## config.mk

```make
export PLATFORM = ihp-sg13g2
export DESIGN_NAME = alu_issue_ctrl
export DESIGN_NICKNAME = d
export VERILOG_FILES = /design/src/rtl/alu_issue_ctrl.sv
export SDC_FILE = /design/constraint.sdc
export NUM_CORES = 1
export LEC_CHECK = 0
export BUFFER_PORTS_ARGS = -buffer_cell sg13g2_buf_2
export CORE_MARGIN = 25
export CORE_UTILIZATION = 50
export CTS_CLUSTER_SIZE = 7
export DETAILED_ROUTE_END_ITERATION = 7
export GPL_TIMING_DRIVEN = 1
export MAX_ROUTING_LAYER = Metal4
export PLACE_DENSITY_LB_ADDON = 0.25
export SLEW_MARGIN = 20
export SYNTH_ARGS = -nofsm -noshare
export SYNTH_HDL_FRONTEND = slang
export SYNTH_SLANG_ARGS = --single-unit
```

## constraint.sdc

```tcl
create_clock -name clk -period 3.2 [get_ports clk]
set_clock_uncertainty 0.2 [all_clocks]
set_input_delay 0.32 -clock clk [delete_from_list [all_inputs] [get_ports clk]]
set_output_delay 0.32 -clock clk [all_outputs]
set_load 0.02 [all_outputs]
```

## src/rtl/alu_issue_ctrl.sv

```systemverilog
// -----------------------------------------------------------------------------
// alu_issue_ctrl
//
// Issue/capture stage in front of a combinational aluOp datapath.
// A command (a, b, op) is accepted on a valid/ready handshake and registered
// onto the ALU inputs. One cycle later the ALU result and flags are captured.
// They are then held behind a valid/ready result handshake until the consumer
// takes them. The block also counts consumed results (op_cnt, wrapping) and
// consumed results that carried the illegal-opcode flag (err_cnt, saturating
// at 255).
//
// Optional feature macro: ACC_FWD_EN
//   defined   : in_use_acc=1 at acceptance feeds the last captured result
//               (res_data) to alu_a instead of in_a, so accumulate ops chain.
//   undefined : in_use_acc is ignored and alu_a always takes in_a.
//   The port list is the same in both builds.
//
// Ports
//   clk, rst_n            clock, asynchronous active-low reset
//   in_valid/in_ready     command handshake (accepted only in IDLE)
//   in_a, in_b, in_op     command operands and opcode
//   in_use_acc            forward last result as operand A (ACC_FWD_EN only)
//   alu_a, alu_b, alu_op  registered operands/opcode driving the ALU
//   alu_out, alu_of, alu_un, alu_err, alu_zero   ALU result and flags
//   res_valid/res_ready   result handshake
//   res_data, res_flags   captured result and {err, zero, un, of}
//   op_cnt                consumed-result counter, wraps at 2^CNT_W
//   err_cnt               consumed results with err=1, saturates at 255
// -----------------------------------------------------------------------------
module alu_issue_ctrl #(
  parameter int SIZE  = 8,
  parameter int CNT_W = 16
) (
  input  logic             clk,
  input  logic             rst_n,
  input  logic             in_valid,
  output logic             in_ready,
  input  logic [SIZE-1:0]  in_a,
  input  logic [SIZE-1:0]  in_b,
  input  logic [3:0]       in_op,
  input  logic             in_use_acc,
  output logic [SIZE-1:0]  alu_a,
  output logic [SIZE-1:0]  alu_b,
  output logic [3:0]       alu_op,
  input  logic [SIZE-1:0]  alu_out,
  input  logic             alu_of,
  input  logic             alu_un,
  input  logic             alu_err,
  input  logic             alu_zero,
  output logic             res_valid,
  input  logic             res_ready,
  output logic [SIZE-1:0]  res_data,
  output logic [3:0]       res_flags,
  output logic [CNT_W-1:0] op_cnt,
  output logic [7:0]       err_cnt
);

  typedef enum logic [1:0] {
    IDLE = 2'd0,
    EXEC = 2'd1,
    DONE = 2'd2
  } state_t;

  state_t            state_q, state_d;
  logic [SIZE-1:0]   alu_a_q, alu_a_d;
  logic [SIZE-1:0]   alu_b_q, alu_b_d;
  logic [3:0]        alu_op_q, alu_op_d;
  logic [SIZE-1:0]   res_data_q, res_data_d;
  logic [3:0]        res_flags_q, res_flags_d;
  logic              res_valid_q, res_valid_d;
  logic [CNT_W-1:0]  op_cnt_q, op_cnt_d;
  logic [7:0]        err_cnt_q, err_cnt_d;
  logic [SIZE-1:0]   a_sel;

  // Operand A source at acceptance.
`ifdef ACC_FWD_EN
  assign a_sel = in_use_acc ? res_data_q : in_a;
`else
  logic use_acc_unused;
  assign use_acc_unused = in_use_acc;
  assign a_sel          = in_a;
`endif

  always_ff @(posedge clk or negedge rst_n) begin
    if (!rst_n) begin
      state_q     <= IDLE;
      alu_a_q     <= '0;
      alu_b_q     <= '0;
      alu_op_q    <= '0;
      res_data_q  <= '0;
      res_flags_q <= '0;
      res_valid_q <= 1'b0;
      op_cnt_q    <= '0;
      err_cnt_q   <= '0;
    end else begin
      state_q     <= state_d;
      alu_a_q     <= alu_a_d;
      alu_b_q     <= alu_b_d;
      alu_op_q    <= alu_op_d;
      res_data_q  <= res_data_d;
      res_flags_q <= res_flags_d;
      res_valid_q <= res_valid_d;
      op_cnt_q    <= op_cnt_d;
      err_cnt_q   <= err_cnt_d;
    end
  end

  always_comb begin
    state_d     = state_q;
    alu_a_d     = alu_a_q;
    alu_b_d     = alu_b_q;
    alu_op_d    = alu_op_q;
    res_data_d  = res_data_q;
    res_flags_d = res_flags_q;
    res_valid_d = res_valid_q;
    op_cnt_d    = op_cnt_q;
    err_cnt_d   = err_cnt_q;
    in_ready    = 1'b0;

    unique case (state_q)
      IDLE: begin
        in_ready = 1'b1;
        if (in_valid) begin
          alu_a_d  = a_sel;
          alu_b_d  = in_b;
          alu_op_d = in_op;
          state_d  = EXEC;
        end
      end
      EXEC: begin
        // The ALU has had a full cycle to settle on the registered inputs.
        res_data_d  = alu_out;
        res_flags_d = {alu_err, alu_zero, alu_un, alu_of};
        res_valid_d = 1'b1;
        state_d     = DONE;
      end
      DONE: begin
        if (res_ready) begin
          res_valid_d = 1'b0;
          op_cnt_d    = op_cnt_q + 1'b1;
          if (res_flags_q[3] && (err_cnt_q != 8'hFF)) begin
            err_cnt_d = err_cnt_q + 8'd1;
          end
          state_d = IDLE;
        end
      end
      default: begin
        state_d = IDLE;
      end
    endcase
  end

  assign alu_a     = alu_a_q;
  assign alu_b     = alu_b_q;
  assign alu_op    = alu_op_q;
  assign res_data  = res_data_q;
  assign res_flags = res_flags_q;
  assign res_valid = res_valid_q;
  assign op_cnt    = op_cnt_q;
  assign err_cnt   = err_cnt_q;

endmodule

```

## ihp-sg13g2_excerpts/config.mk

```make
# Some lines of ihp-sg13g2/config.mk
# A value set with ?= is a default, which the design's own settings replace.
export DONT_USE_CELLS += \
sg13g2_lgcp_1 \
sg13g2_sighold \
sg13g2_slgcp_1 \
sg13g2_dfrbp_2
export CORE_MARGIN ?= 17.5
export PLACE_DENSITY ?= 0.65
export MIN_ROUTING_LAYER    ?= Metal2
export MAX_ROUTING_LAYER    ?= Metal5
```

## ihp-sg13g2_excerpts/tech.lef

```lef
# Some lines of ihp-sg13g2/lef/sg13g2_tech.lef
LAYER Metal1
  TYPE ROUTING ;
  DIRECTION HORIZONTAL ;
  PITCH 0.42 ;
  WIDTH 0.16 ;
END Metal1
LAYER Metal2
  TYPE ROUTING ;
  DIRECTION VERTICAL ;
  PITCH 0.48 ;
  WIDTH 0.20 ;
END Metal2
LAYER Metal3
  TYPE ROUTING ;
  DIRECTION HORIZONTAL ;
  PITCH 0.42 ;
  WIDTH 0.20 ;
END Metal3
LAYER Metal4
  TYPE ROUTING ;
  DIRECTION VERTICAL ;
  PITCH 0.48 ;
  WIDTH 0.20 ;
END Metal4
LAYER Metal5
  TYPE ROUTING ;
  DIRECTION HORIZONTAL ;
  PITCH 0.42 ;
  WIDTH 0.20 ;
END Metal5
# Some lines of ihp-sg13g2/lef/sg13g2_stdcell.lef
SITE CoreSite
  CLASS CORE ;
  SIZE 0.48 BY 3.78 ;
END CoreSite
```

## ihp-sg13g2_excerpts/setRC.tcl

```tcl
# Some lines of ihp-sg13g2/setRC.tcl
# kohm/um and pF/um, for estimates until the routed wires are extracted.
set_layer_rc -layer Metal2 -resistance 2.53519E-03 -capacitance 1.69121E-04
set_layer_rc -layer Metal3 -resistance 1.54329E-03 -capacitance 1.82832E-04
set_layer_rc -layer Metal4 -resistance 6.31424E-04 -capacitance 1.66454E-04
set_layer_rc -layer Metal5 -resistance 6.84051E-04 -capacitance 8.57431E-05
set_wire_rc -signal -resistance 2.07259E-03 -capacitance 1.73072E-04
set_wire_rc -clock -resistance 2.48603E-03 -capacitance 1.44812E-04
```

## ihp-sg13g2_excerpts/cells.lib

```liberty
/* Parts of the Liberty data used for synthesis and timing (excerpt, values as in the source).
   Cells: for some kinds of gate, the type with the most instances after synthesis (run 1). It also
   covers part of the worst setup path after layout (run 1). Some of that path's arcs have their
   delay table, with only the index points near the path's slews and loads. Of an arc's conditions,
   only those that set its delay on the path are kept. Further tables are examples, with their first
   few index points only. Other cells, attributes and tables are omitted. */
/* ihp-sg13g2/lib/sg13g2_stdcell_typ_1p20V_25C.lib */
library (sg13g2_stdcell_typ_1p20V_25C) {
  delay_model : table_lookup;
  capacitive_load_unit (1,pf);
  leakage_power_unit : "1pW";
  time_unit : "1ns";
  voltage_unit : "1V";
  input_threshold_pct_fall : 50;
  input_threshold_pct_rise : 50;
  nom_temperature : 25;
  nom_voltage : 1.2;
  output_threshold_pct_fall : 50;
  output_threshold_pct_rise : 50;
  slew_lower_threshold_pct_fall : 20;
  slew_lower_threshold_pct_rise : 20;
  slew_upper_threshold_pct_fall : 80;
  slew_upper_threshold_pct_rise : 80;
  operating_conditions (sg13g2_stdcell_typ_1p20V_25C) {
    process : 1;
    temperature : 25;
    voltage : 1.2;
  }
  power_lut_template (POWER_7x7ds1) {
    variable_1 : input_transition_time;
    variable_2 : total_output_net_capacitance;
  }
  lu_table_template (TIMING_DELAY_7x7ds1) {
    variable_1 : input_net_transition;
    variable_2 : total_output_net_capacitance;
  }
  power_lut_template (passive_POWER_7x1ds1) {
    variable_1 : input_transition_time;
  }
  cell (sg13g2_dfrbpq_1) {
    area : 48.9888;
    cell_leakage_power : 510.516;
    pin (Q) {
      direction : "output";
      function : "IQ";
      timing () {
        related_pin : "CLK";
        timing_sense : non_unate;
        timing_type : rising_edge;
        cell_rise (TIMING_DELAY_7x7ds1) {
          index_1 ("0.0186, 0.0966");
          index_2 ("0.001, 0.0234, 0.039, 0.0648");
          values ( \
            "0.156312, 0.221556, 0.264872, 0.336742", \
            "0.193883, 0.259702, 0.303134, 0.374646" \
          );
        }
      }
    }
    pin (CLK) {
      direction : "input";
      capacitance : 0.00276968;
      internal_power () {
        rise_power (passive_POWER_7x1ds1) {
          index_1 ("0.0186, 0.0966, 0.174");
          values ( \
            "0.0110468, 0.0106605, 0.0106869" \
          );
        }
      }
    }
    pin (D) {
      direction : "input";
      capacitance : 0.00141962;
    }
    pin (RESET_B) {
      direction : "input";
      capacitance : 0.00508666;
    }
    ff (IQ,IQN) {
      clear : "RESET_B'";
      clocked_on : "CLK";
      next_state : "D";
    }
  }
  cell (sg13g2_mux2_1) {
    area : 18.144;
    cell_leakage_power : 246.339;
    pin (X) {
      direction : "output";
      function : "(!S*A0)+(S*A1)";
      internal_power () {
        related_pin : "S";
        rise_power (POWER_7x7ds1) {
          index_1 ("0.0186, 0.0966, 0.174");
          index_2 ("0.001, 0.0234");
          values ( \
            "0.00907677, 0.00945737", \
            "0.00898543, 0.00934673", \
            "0.00895423, 0.00924473" \
          );
        }
      }
    }
    pin (A0) {
      direction : "input";
      capacitance : 0.00278055;
    }
    pin (A1) {
      direction : "input";
      capacitance : 0.00288461;
    }
    pin (S) {
      direction : "input";
      capacitance : 0.00505031;
    }
  }
  cell (sg13g2_nand2_1) {
    area : 7.2576;
    cell_leakage_power : 81.2456;
    pin (Y) {
      direction : "output";
      function : "!(A*B)";
    }
    pin (A) {
      direction : "input";
      capacitance : 0.00288593;
    }
    pin (B) {
      direction : "input";
      capacitance : 0.00297812;
    }
  }
  cell (sg13g2_nand3b_1) {
    area : 12.7008;
    pin (Y) {
      direction : "output";
      function : "!(!A_N*B*C)";
      timing () {
        related_pin : "B";
        timing_sense : negative_unate;
        timing_type : combinational;
        cell_fall (TIMING_DELAY_7x7ds1) {
          index_1 ("0.0966, 0.174");
          index_2 ("0.039, 0.0648");
          values ( \
            "0.319727, 0.47418", \
            "0.352557, 0.507577" \
          );
        }
      }
    }
    pin (A_N) {
      direction : "input";
      capacitance : 0.00222256;
    }
    pin (B) {
      direction : "input";
      capacitance : 0.00297309;
    }
    pin (C) {
      direction : "input";
      capacitance : 0.00298984;
    }
  }
  cell (sg13g2_nor4_1) {
    area : 10.8864;
    pin (Y) {
      direction : "output";
      function : "!(A+B+C+D)";
      timing () {
        related_pin : "B";
        timing_sense : negative_unate;
        timing_type : combinational;
        cell_rise (TIMING_DELAY_7x7ds1) {
          index_1 ("0.0966, 0.174");
          index_2 ("0.001, 0.0234, 0.039");
          values ( \
            "0.136035, 0.404107, 0.587948", \
            "0.152795, 0.425111, 0.609337" \
          );
        }
      }
    }
    pin (A) {
      direction : "input";
      capacitance : 0.00298675;
    }
    pin (B) {
      direction : "input";
      capacitance : 0.003003;
    }
    pin (C) {
      direction : "input";
      capacitance : 0.00297233;
    }
    pin (D) {
      direction : "input";
      capacitance : 0.00283259;
    }
  }
  cell (sg13g2_or3_1) {
    area : 12.7008;
    pin (X) {
      direction : "output";
      function : "(A+B+C)";
      timing () {
        related_pin : "B";
        timing_sense : positive_unate;
        timing_type : combinational;
        cell_fall (TIMING_DELAY_7x7ds1) {
          index_1 ("0.3294, 0.6408");
          index_2 ("0.001, 0.0234");
          values ( \
            "0.209146, 0.28931", \
            "0.253286, 0.340232" \
          );
        }
      }
    }
    pin (A) {
      direction : "input";
      capacitance : 0.00259423;
    }
    pin (B) {
      direction : "input";
      capacitance : 0.00252763;
    }
    pin (C) {
      direction : "input";
      capacitance : 0.00240308;
    }
  }
  cell (sg13g2_xnor2_1) {
    area : 14.5152;
    cell_leakage_power : 194.767;
    pin (Y) {
      direction : "output";
      function : "!(A^B)";
    }
    pin (A) {
      direction : "input";
      capacitance : 0.00562179;
    }
    pin (B) {
      direction : "input";
      capacitance : 0.00508831;
    }
  }
  cell (sg13g2_xor2_1) {
    area : 14.5152;
    pin (X) {
      direction : "output";
      function : "(A^B)";
      timing () {
        related_pin : "B";
        timing_sense : positive_unate;
        timing_type : combinational;
        when : "!A";
        cell_rise (TIMING_DELAY_7x7ds1) {
          index_1 ("0.0186, 0.0966, 0.174");
          index_2 ("0.001, 0.0234");
          values ( \
            "0.0748588, 0.203347", \
            "0.106176, 0.236836", \
            "0.127468, 0.258204" \
          );
        }
      }
    }
    pin (A) {
      direction : "input";
      capacitance : 0.00574527;
    }
    pin (B) {
      direction : "input";
      capacitance : 0.00513561;
    }
  }
}
```

# [The excerpt's cells in the synthesized netlist (run 1)]
[synth_cell_usage] cell_type="dfrbpq_1" n=59 area_um2=2890.3
[synth_cell_usage] cell_type="mux2_1" n=33 area_um2=598.8
[synth_cell_usage] cell_type="nand2_1" n=14 area_um2=101.6
[synth_cell_usage] cell_type="xnor2_1" n=11 area_um2=159.7
[synth_cell_usage] cell_type="xor2_1" n=6 area_um2=87.1
[synth_cell_usage] cell_type="nor4_1" n=2 area_um2=21.8
[synth_cell_usage] cell_type="nand3b_1" n=1 area_um2=12.7
[synth_cell_usage] cell_type="or3_1" n=1 area_um2=12.7
[synth_cell_usage] cell_type="other types (16)" n=53 area_um2=504.4
[synth_cell_usage] cell_type="total" n=180 area_um2=4389.0

# [Slew, load and delay along the final worst setup path (run 1)]
# With extracted wires. A load is pins plus wire; the timer also models wire resistance, so a delay can differ from the table's value at that load.
[layout_path_start] path_type="register to register" launch_clk_at_ns=0.3208
[layout_path_arcs] cell_type="dfrbpq_1" pins="CLK to Q" edges="rise to rise" wire_delay_in_ns=0.0000 input_slew_ns=0.0298 load_pF=0.0235 cell_delay_ns=0.2272 out_arrival_ns=0.5479
[layout_path_arcs] cell_type="nand3b_1" pins="B to Y" edges="rise to fall" wire_delay_in_ns=0.0003 input_slew_ns=0.1015 load_pF=0.0494 cell_delay_ns=0.3832 out_arrival_ns=0.9314
[layout_path_arcs] cell_type="or3_1" pins="B to X" edges="fall to fall" wire_delay_in_ns=0.0019 input_slew_ns=0.4209 load_pF=0.0209 cell_delay_ns=0.2947 out_arrival_ns=1.2279
[layout_path_arcs] cell_type="nor4_1" pins="B to Y" edges="fall to rise" wire_delay_in_ns=0.0004 input_slew_ns=0.0983 load_pF=0.0062 cell_delay_ns=0.1985 out_arrival_ns=1.4268
[layout_path_arcs] cell_type="xor2_1" pins="B to X" edges="rise to rise" wire_delay_in_ns=0.0001 input_slew_ns=0.1706 load_pF=0.0029 cell_delay_ns=0.1374 out_arrival_ns=1.5643
[layout_capture] arrival_ns=1.5643 required_time_ns=3.1972 setup_slack_ns=1.6329

==> results of run 1 <==
critical path: cells and delay by family, from the launching register on:
family	cells	cell delay, ns
and+or+nand+nor	3	0.87
xor gates and xnor gates	1	0.14
DFF	1	0.23
synthesized netlist by cell type:
master	count
nand2b_1	1
dfrbpq_1	59
buf_4	1
and3_1	2
nor3_2	2
nor3_1	2
a21oi_1	7
or3_1	1
xnor2_1	11
nand3b_1	1
nor4_1	2
nor4_2	1
nor2_1	11
buf_1	3
and4_1	4
mux2_1	33
nand4_1	3
nand2_1	14
nand3_1	3
xor2_1	6
inv_1	7
a21o_1	2
nor2b_1	3
and2_1	1
power breakdown:
group          internal [mW]  switching, mW
logic                  0.346          0.366
clock network          0.380          0.202
registers               1.37          0.112
cells by family (layout without fill, tap and decap cells):
family                 after synthesis  in the layout  share of synthesized area
multiplexers                        33             33                      0.136
AO/OA/AOI/OAI                        9              9                     0.0203
flip-flops                          59             59                      0.659
buffers and inverters               11            168                     0.0169
AND/OR/NAND/NOR                     51             51                      0.112
XOR/XNOR                            17             17                     0.0562
flip-flops by register name (all words and copies together) (netlist names):
register,cells
res_flags,4
alu_op,4
res_valid,1
err_cnt,8
res_data,8
alu_b,8
state_q,2
op_cnt,16
alu_a,8
timing repair:
item | in CTS | in global routing
setup buffers | 0 | 0
hold buffers | 32 | 1
hold endpoints to repair | 32 | 2
cell type report:
type | count | share of cell area
flip-flops and latches | 59 | 0.463
clock inverters | 5 | 0.00436
multi-input cells | 110 | 0.228
inverters | 7 | 0.00610
clock buffers | 17 | 0.0627
repair buffers | 139 | 0.236
per-layer routing:
| layer | part of all wire | wire length, um | GRT usage | up-vias |
|---|---|---|---|---|
| Metal5 | 0 | 0 | - | - |
| Metal4 | 0.013 | 124 | 0.00183 | 0 |
| Metal1 | - | - | - | 976 |
| Metal2 | 0.57 | 5350 | 0.175 | 776 |
| Metal3 | 0.42 | 3890 | 0.0938 | 21 |
metrics by stage:
stage | instances | worst slack (ns) | total power [mW]
6_report | 337 | 1.63 | 2.77
2_1_floorplan | 180 | 1.89 | 1.87
4_1_cts | 336 | 1.62 | 2.79
3_5_place_dp | 282 | 1.46 | 2.18
3_3_place_gp | 282 | 1.51 | 2.16
5_1_grt | 337 | 1.51 | 2.91
how the worst min path moves through the flow:
stage / to / cells past startpoint / slack (ns) / startpoint
floorplan: res_valid / 2 / 0.09 / state_q[0]
global placement: op_cnt[15] / 1 / 0.07 / op_cnt[15]
detailed placement: op_cnt[12] / 1 / 0.08 / op_cnt[12]
CTS: err_cnt[4] / 1 / 0.007 / rst_n
global route: state_q[1] / 3 / 0.02 / res_ready
finish: state_q[1] / 3 / 0.03 / res_ready
layout by cell type, fill, tap and decap left out:
cell and count:
nor4_1 2, nor4_2 1, dfrbpq_1 59, nand2b_1 1, nor2b_1 3, a21oi_1 7
nor2_1 11, nand3_1 3, and2_1 1, xnor2_1 11, inv_1 12, buf_4 1
buf_8 16, nand3b_1 1, nand4_1 3, and3_1 2, buf_2 93, and4_1 4
nand2_1 14, a21o_1 2, nor3_1 2, buf_1 13, dlygate4sd3_1 33, mux2_1 33
xor2_1 6, nor3_2 2, or3_1 1
==> metrics.yaml, run 1 <==
drt:
  routed_via_density: 5.26
  wirelength_um: 9370
  drc_errors: 0
  drtIter0Drc: 90
  wl_per_cell_um: 27.8
  vias: 1773
  drtPass1Iterations: 4
  ant_nets: 0
yosys:
  syn_nets: 217
  ys_seq_area_frac: 0.659
  syn_area_um2: 4390
  yosysTopAreaCellShare: 0.659
  ys_ff_latch: 59
  netlist_instances: 180
  syn_area_per_cell_um2: 24.4
  synth_area_leaders: "dfrbpq_1 66%, mux2_1 14%, xnor2_1 3.6%, nand2_1 2.3%, xor2_1 2.0%"
  synth_top_cell_by_area: "dfrbpq_1"
  yosysWarnings: 1
  ys_types: 24
global_routing:
  grt_pass1_vias: 1943
  grt_pass1_wl_um: 13900
  grt_remaining_overflow: 0
  grt_usage: 0.0907
  antenna_found_initial: 0
  grt_max_degree: 17
die:
  taps: 0
  core_area_um2: 8450
  pin_count: 95
  die_y_um: 144
  dieArea_um2: 20600
  die_w_um: 144
  initial_core_util: 0.520
  rows: 24
worst_setup_path:
  max_stage_delay_ns: 0.38
  timing.rr.start: "state_q[1]"
  rr_worst_depth: 4
  required_ns: 3.20
  regToRegSetupSlack_ns: 1.63
  critPathMaxFanout: 8
  path_cells: "nand3b_1 -> or3_1 -> nor4_1 -> xor2_1"
  start_kind: "register"
  crit_type: "reg2reg"
  critPathArrivalTime_ns: 1.56
  cp-endpoint: "op_cnt[15]"
  cp_slowest_cell: "nand3b_1"
  rr_endpoint: "op_cnt[15]"
  cp-startpoint: "state_q[1]"
  crit_path_end_kind: "register"
power:
  peakVddDrop_v: 0.00363
  p_leak_nw: 194
  power_density_nw_per_um2: 444
sta:
  rsz0062_at_grt: "no"
  hold_viol_final: 0
  slew_violations: 0
  layout_min_cycle_time_ns: 1.57
  finalCritPeriodShare: 0.490
  hold_ws_ns: 0.0349
  timing.fmax_mhz: 638
  tightest_slew_ns: 0.421
  drv_fanout: 1
  finalSetupViolCount: 0
  fin_tns_setup_ns: 0
  relSlewSlack: 0.832
clock_network:
  tritoncts: "built"
  numCtsBuffers: 17
  htreeDepth: 4
  clk_latency_ns: 0.32
  cts-root-buf: "buf_4"
  cts_sinks: 59
  clk_pin_slew_ns: 0.03
  cts_resized: 0
  clk_path_buf_depth: 2
hold_path:
  min_path_type: "in2reg"
placed_design:
  placed_cell_area_um2: 5290
  hpwl_um: 6920
  gp_congestion: 0.688
  port_buffers: 93
run_status:
  outcome: "finished with violations"
  violations: "max-fanout violations"
layout:
  multi_input_area_um2: 1420
  antenna_cells: 0
  fillers: 340
  fin_util: 0.740
  final_cell_area_um2: 6250
  area_delta_synth_final_pct: 42.4
  seqCellArea_um2: 2890
  final_nets: 371
  drive_above_1_share: 0.335
flow_run:
  drv_cap: 0
Note: power is estimated with default switching activity, not from simulation.
==> run 2, diff against run 1 <==
--- a/config.mk
+++ b/config.mk
@@ -7,7 +7,7 @@
 export LEC_CHECK = 0
 export BUFFER_PORTS_ARGS = -buffer_cell sg13g2_buf_2
 export CORE_MARGIN = 25
-export CORE_UTILIZATION = 50
+export CORE_UTILIZATION = 45
 export CTS_CLUSTER_SIZE = 7
 export DETAILED_ROUTE_END_ITERATION = 7
 export GPL_TIMING_DRIVEN = 1
==> constraint.sdc (replaced) <==
create_clock -name clk -period 1.3 [get_ports clk]
set_clock_uncertainty 0.2 [all_clocks]
set_input_delay 0.13 -clock clk [delete_from_list [all_inputs] [get_ports clk]]
set_output_delay 0.13 -clock clk [all_outputs]
set_load 0.02 [all_outputs]
==> metrics.yaml, run 2 (synthesis gave the netlist of run 1 again) <==
worst_setup_path:
  critPathArrivalTime_ns: 1.24
  rr_endpoint: "op_cnt[0]"
  crit_type: "reg2reg"
  start_kind: "register"
  crit_path_end_kind: "register"
  rr_worst_depth: 5
  timing.rr.start: "state_q[0]"
  required_ns: 1.31
  regToRegSetupSlack_ns: 0.07
  critPathMaxFanout: 4
global_routing:
  grt_max_degree: 17
  antenna_found_initial: 0
  grt_usage: 0.0923
  grt_remaining_overflow: 0
  grt_pass1_vias: 2136
  grt_pass1_wl_um: 15400
layout:
  area_delta_synth_final_pct: 48.0
  antenna_cells: 0
  largest_register_ffs: 16
  final_nets: 393
  fin_cells: 359
  multi_input_area_um2: 1430
  drive_above_1_share: 0.348
  final_cell_mix: "99 x buf_2, 58 x dfrbpq_1, 36 x dlygate4sd3_1"
  fillers: 393
  seqCellArea_um2: 2890
  layout_commonest_cell: "buf_2"
sta:
  relSlewSlack: 0.912
  layout_min_cycle_time_ns: 1.23
  drv_fanout: 1
  tightest_slew_ns: 0.219
  rsz0062_at_grt: "yes"
  slew_violations: 0
  finalSetupViolCount: 0
  setup_slack_ns: 0.0723
  finalCritPeriodShare: 0.944
  timing.fmax_mhz: 815
  hold_viol_final: 0
placed_design:
  placed_cells: 299
  port_buffers: 93
  hpwl_um: 7330
  pre_cts_ws_ns: -0.0143
  gp_congestion: 0.730
clock_network:
  tritoncts: "built"
  htreeDepth: 4
  numCtsBuffers: 17
  cts-root-buf: "buf_4"
  clk_latency_ns: 0.33
  clk_path_buf_depth: 2
  clk_pin_slew_ns: 0.03
  cts_sinks: 59
hold_path:
  holdPathStages: 6
  timing.hold.worst.start: "res_ready"
  hold-path-endpoint: "op_cnt[1]"
  min_path_type: "in2reg"
die:
  core_area_um2: 9250
  rows: 25
  initial_core_util: 0.474
  die_w_um: 149
  pin_count: 95
  dieArea_um2: 22100
  taps: 0
  die_y_um: 149
drt:
  drtPass1Iterations: 4
  ant_nets: 0
  wl_per_cell_um: 28.4
  wl_metal4_um: 112
  wirelength_um: 10200
  metal2_length_um: 5880
  vias: 1953
  routed_via_density: 5.44
  drc_errors: 0
  metal3_length_um: 4190
  drtIter0Drc: 84
run_status:
  outcome: "finished with violations"
  violations: "max-fanout violations"
power:
  power_density_nw_per_um2: 1070
  p_sw_mw: 1.74
  seqPwrFrac: 0.519
  clkPwrFrac: 0.208
  swShare: 0.249
  peakVddDrop_v: 0.00971
  power.internal_mw: 5.24
  p_comb_frac: 0.272
  p_leak_nw: 232
flow_run:
  drv_cap: 0
-- run 2: cell types whose count changed in the layout (fill, tap and decap cells not counted), sizes merged --
cell / change
dlygate4sd3: +3
buf: +19
-- run 2: stage by stage --
stage           util  total power [mW]  hold WS, ns   TNS, ns  instance area, um2
6_report       0.702              6.98      0.00448         0                6490
5_1_grt        0.702              7.30      0.00608  -0.00481                6490
4_1_cts        0.694              6.96     -0.00774         0                6420
3_5_place_dp   0.587              5.42       0.0790   -0.0259                5430
3_3_place_gp   0.587              5.39       0.0666         0                5430
2_1_floorplan      -              4.60       0.0270         0                4390
-- run 2: cell type report --
cell class              instances  share of cell area
inverters                       7             0.00587
multi-input cells             110               0.220
clock buffers                  17              0.0604
clock inverters                 5             0.00419
flip-flops and latches         59               0.445
repair buffers                161               0.264
-- run 2: power groups by stage --
stage               registers [mW]  logic [mW]  clock network, mW
floorplan                     3.98       0.621                  0
global placement              3.61        1.77                  0
detailed placement            3.64        1.78                  0
CTS                           3.61        1.86               1.48
global route                  3.69        2.04               1.57
finish                        3.62        1.90               1.45
-- run 2: worst max-delay path: stages (launching register included) --
cell	delay, ns
dfrbpq_1	0.17
nand3b_1	0.10
buf_4	0.10
buf_8	0.08
xnor2_1	0.08
dlygate4sd3_1	0.38
-- run 2: worst max-delay path by stage --
stage | depth (start not counted) | start | endpoint
after global routing | 6 | state_q[0] | op_cnt[12]
final | 5 | state_q[0] | op_cnt[0]
after CTS | 5 | state_q[0] | op_cnt[6]
after floorplan | 4 | op_cnt[4] | op_cnt[15]
after detailed placement | 6 | res_ready | op_cnt[6]
after global placement | 6 | res_ready | op_cnt[6]
-- run 2: what timing repair did --
| action | in CTS | in global routing |
|---|---|---|
| setup buffers | 0 | 2 |
| endpoints found under the setup margin | 0 | 17 |
| gates resized for setup | 0 | 5 |
| hold endpoints to repair | 50 | 2 |
| hold buffers | 35 | 1 |
-- run 2: per-layer routing --
metal / part of all wire / vias to the layer above / global-route usage
Metal4: 0.011 / 0 / 0
Metal3: 0.41 / 24 / 0.0967
Metal2: 0.58 / 906 / 0.179
Metal1: - / 1023 / -
Metal5: 0 / - / -
==> run 3, diff against run 2 <==
--- a/config.mk
+++ b/config.mk
@@ -5,6 +5,8 @@
 export SDC_FILE = /design/constraint.sdc
 export NUM_CORES = 1
 export LEC_CHECK = 0
+export ABC_AREA = 1
+export ABC_CLOCK_PERIOD_IN_PS = 1300
 export BUFFER_PORTS_ARGS = -buffer_cell sg13g2_buf_2
 export CORE_MARGIN = 25
 export CORE_UTILIZATION = 45
@@ -13,6 +15,7 @@
 export GPL_TIMING_DRIVEN = 1
 export MAX_ROUTING_LAYER = Metal4
 export PLACE_DENSITY_LB_ADDON = 0.25
+export REMOVE_ABC_BUFFERS = 1
 export SLEW_MARGIN = 20
 export SYNTH_ARGS = -nofsm -noshare
 export SYNTH_HDL_FRONTEND = slang
==> metrics.yaml, run 3 <==
worst_setup_path:
  required_ns: 1.30
  max_stage_delay_ns: 0.19
  critPathTopFamily: "simple AND/OR/NAND/NOR gates"
  timing.rr.start: "op_cnt[0]"
  crit_type: "reg2reg"
  cp-endpoint: "op_cnt[15]"
  path_cells: "nand2_2 -> nor3_2 -> nand4_1 -> nor3_2 -> nand3_1 -> nor3_2 -> nand3_1 -> xnor2_1"
  crit_cells: 8
  cp-startpoint: "op_cnt[0]"
  rr_endpoint: "op_cnt[15]"
  cp_slowest_cell: "dfrbpq_2"
  crit_path_end_kind: "register"
  regToRegSetupSlack_ns: -0.12
  rr_worst_depth: 8
  critical_path_buf_inv_count: 0
  start_kind: "register"
  crit_top_cell: "nor3_2"
  critPathArrivalTime_ns: 1.43
  critPathMaxFanout: 2
drt:
  ant_nets: 0
  drtPass1Iterations: 4
  vias: 1978
  routed_via_density: 5.11
  drtIter0Drc: 96
  drc_errors: 0
  wl_per_cell_um: 27.1
  metal2_length_um: 6090
  metal3_length_um: 4270
  wirelength_um: 10500
  wl_metal4_um: 127
  routed.top_layer: "Metal4"
sta:
  timing.fmax_mhz: 702
  layout_min_cycle_time_ns: 1.42
  hold_viol_final: 0
  drv_fanout: 1
  rsz0062_at_grt: "yes"
  finalSetupViolCount: 14
  setup_slack_ns: -0.124
  tightest_slew_ns: 0.219
  fin_tns_setup_ns: -0.915
  slew_violations: 0
  finalCritPeriodShare: 1.10
  relSlewSlack: 0.913
die:
  die_w_um: 148
  pin_count: 95
  rows: 25
  initial_core_util: 0.470
  dieArea_um2: 21900
  core_area_um2: 9210
  die_y_um: 148
  taps: 0
power:
  peakVddDrop_v: 0.00819
  p_leak_nw: 220
  p_comb_frac: 0.295
  power_density_nw_per_um2: 1080
  clkPwrFrac: 0.200
  p_sw_mw: 1.84
  seqPwrFrac: 0.505
  power.internal_mw: 5.38
  p_total_mw: 7.22
  swShare: 0.255
layout:
  fin_cells: 387
  final_cell_area_um2: 6700
  final_cell_mix: "103 x buf_2, 54 x dfrbpq_1, 40 x buf_1"
  layout_commonest_cell: "buf_2"
  drive_above_1_share: 0.403
  antenna_cells: 0
  final_nets: 421
  largest_register_ffs: 16
  area_delta_synth_final_pct: 54.9
placed_design:
  port_buffers: 93
  placed_cell_area_um2: 5480
  hpwl_um: 7630
  placed_cells: 318
  pre_cts_ws_ns: -0.155
  gp_congestion: 0.700
clock_network:
  cts-root-buf: "buf_4"
  clk_pin_slew_ns: 0.03
  numCtsBuffers: 17
  cts_sinks: 59
  htreeDepth: 4
  clk_latency_ns: 0.32
  tritoncts: "built"
  clk_path_buf_depth: 2
yosys:
  synth_ff_type: "dfrbpq_1"
  synth-simple-area-share: 0.0881
  ys_ff_latch: 59
  synth-xor-area-share: 0.0503
  yosysTopAreaCellShare: 0.668
  synth_area_leaders: "dfrbpq_1 67%, mux2_1 13%, xnor2_1 4.0%, inv_1 2.6%, a21oi_1 1.7%"
  synthMuxAreaShare: 0.130
  yosysWarnings: 1
  ys_seq_area_frac: 0.668
  yosysMostFrequentCell: "dfrbpq_1"
  synth_compound_area_frac: 0.0281
  ys_types: 20
  netlist_instances: 186
  syn_area_um2: 4330
  syn_area_per_cell_um2: 23.3
  synth_comb_area_leader: "multiplexers"
  synth_top_cell_by_area: "dfrbpq_1"
  synth_common_cells: "59 x dfrbpq_1, 31 x mux2_1, 21 x inv_1, 12 x xnor2_1, 10 x nor2_1"
global_routing:
  grt_remaining_overflow: 0
  grt_usage: 0.0943
  grt_pass1_vias: 2225
  grt_pass1_wl_um: 15900
  antenna_found_initial: 0
  grt_max_degree: 17
run_status:
  violations: "max-fanout violations, negative setup slack"
  outcome: "finished with violations"
hold_path:
  min_path_type: "reg2reg"
flow_run:
  drv_cap: 0
==> run 3: cell count changes in the layout (fill, tap and decap cells not counted), sizes merged, moves of 2 or more <==
cell | previous run | this run
and4 | 4 | 0
nor3 | 4 | 7
buf | 142 | 165
nand3 | 3 | 5
nor4 | 3 | 0
mux2 | 33 | 31
nand2 | 14 | 10
xor2 | 6 | 3
o21ai | 0 | 4
nor2b | 3 | 5
inv | 12 | 27
and3 | 2 | 0
==> run 3: worst min path at each step <==
stage	to	cells after the start	slack, ns	startpoint
final	op_cnt[15]	1	0.09	op_cnt[15]
after global routing	alu_op[1]	1	0.12	alu_op[1]
after CTS	res_valid	2	0.10	res_valid
after detailed placement	op_cnt[15]	1	0.09	op_cnt[15]
after global placement	op_cnt[15]	1	0.07	op_cnt[15]
after floorplan	state_q[1]	1	0.01	res_ready
==> run 3: power by group through the flow <==
stage / Clock [mW] / Sequential, mW / Combinational [mW]
floorplan: 0 / 4.02 / 0.652
global placement: 0 / 3.62 / 1.93
detailed placement: 0 / 3.64 / 1.95
CTS: 1.47 / 3.63 / 2.06
global route: 1.56 / 3.70 / 2.30
finish: 1.44 / 3.65 / 2.13
==> run 3: timing repair <==
item                       in CTS  in global routing
setup buffers                   3                 10
resized for setup              10                 22
hold buffers                   35                  0
setup endpoints to repair      12                 20
pin swaps                       2                  6
hold endpoints to repair       49                  0
==> run 3: final cells by class <==
cell class,instances,area [um2]
clock buffer,17,392
clock inverter,5,27.2
fill,384,2510
inverter,22,134
multi-input combinational,101,1360
sequential,59,2900
timing repair buffer,183,1890
==> run 3: stage by stage <==
step	hold WS, ns	util
6_report	0.0939	0.728
5_1_grt	0.123	0.728
4_1_cts	0.100	0.709
3_5_place_dp	0.0904	0.596
3_3_place_gp	0.0720	0.596
2_1_floorplan	0.0110	-
==> run 3: cells by family (layout without fill, tap and decap cells) <==
group | Yosys count | in the layout
buf+inv | 26 | 227
compound gates | 13 | 13
simple gates | 42 | 42
flops | 59 | 59
xor+xnor | 15 | 15
mux | 31 | 31
==> run 3: layer usage <==
layer / GRT usage / vias up
Metal1: - / 1060
Metal2: 0.177 / 899
Metal3: 0.100 / 19
Metal4: 0.00358 / 0
Metal5: - / -
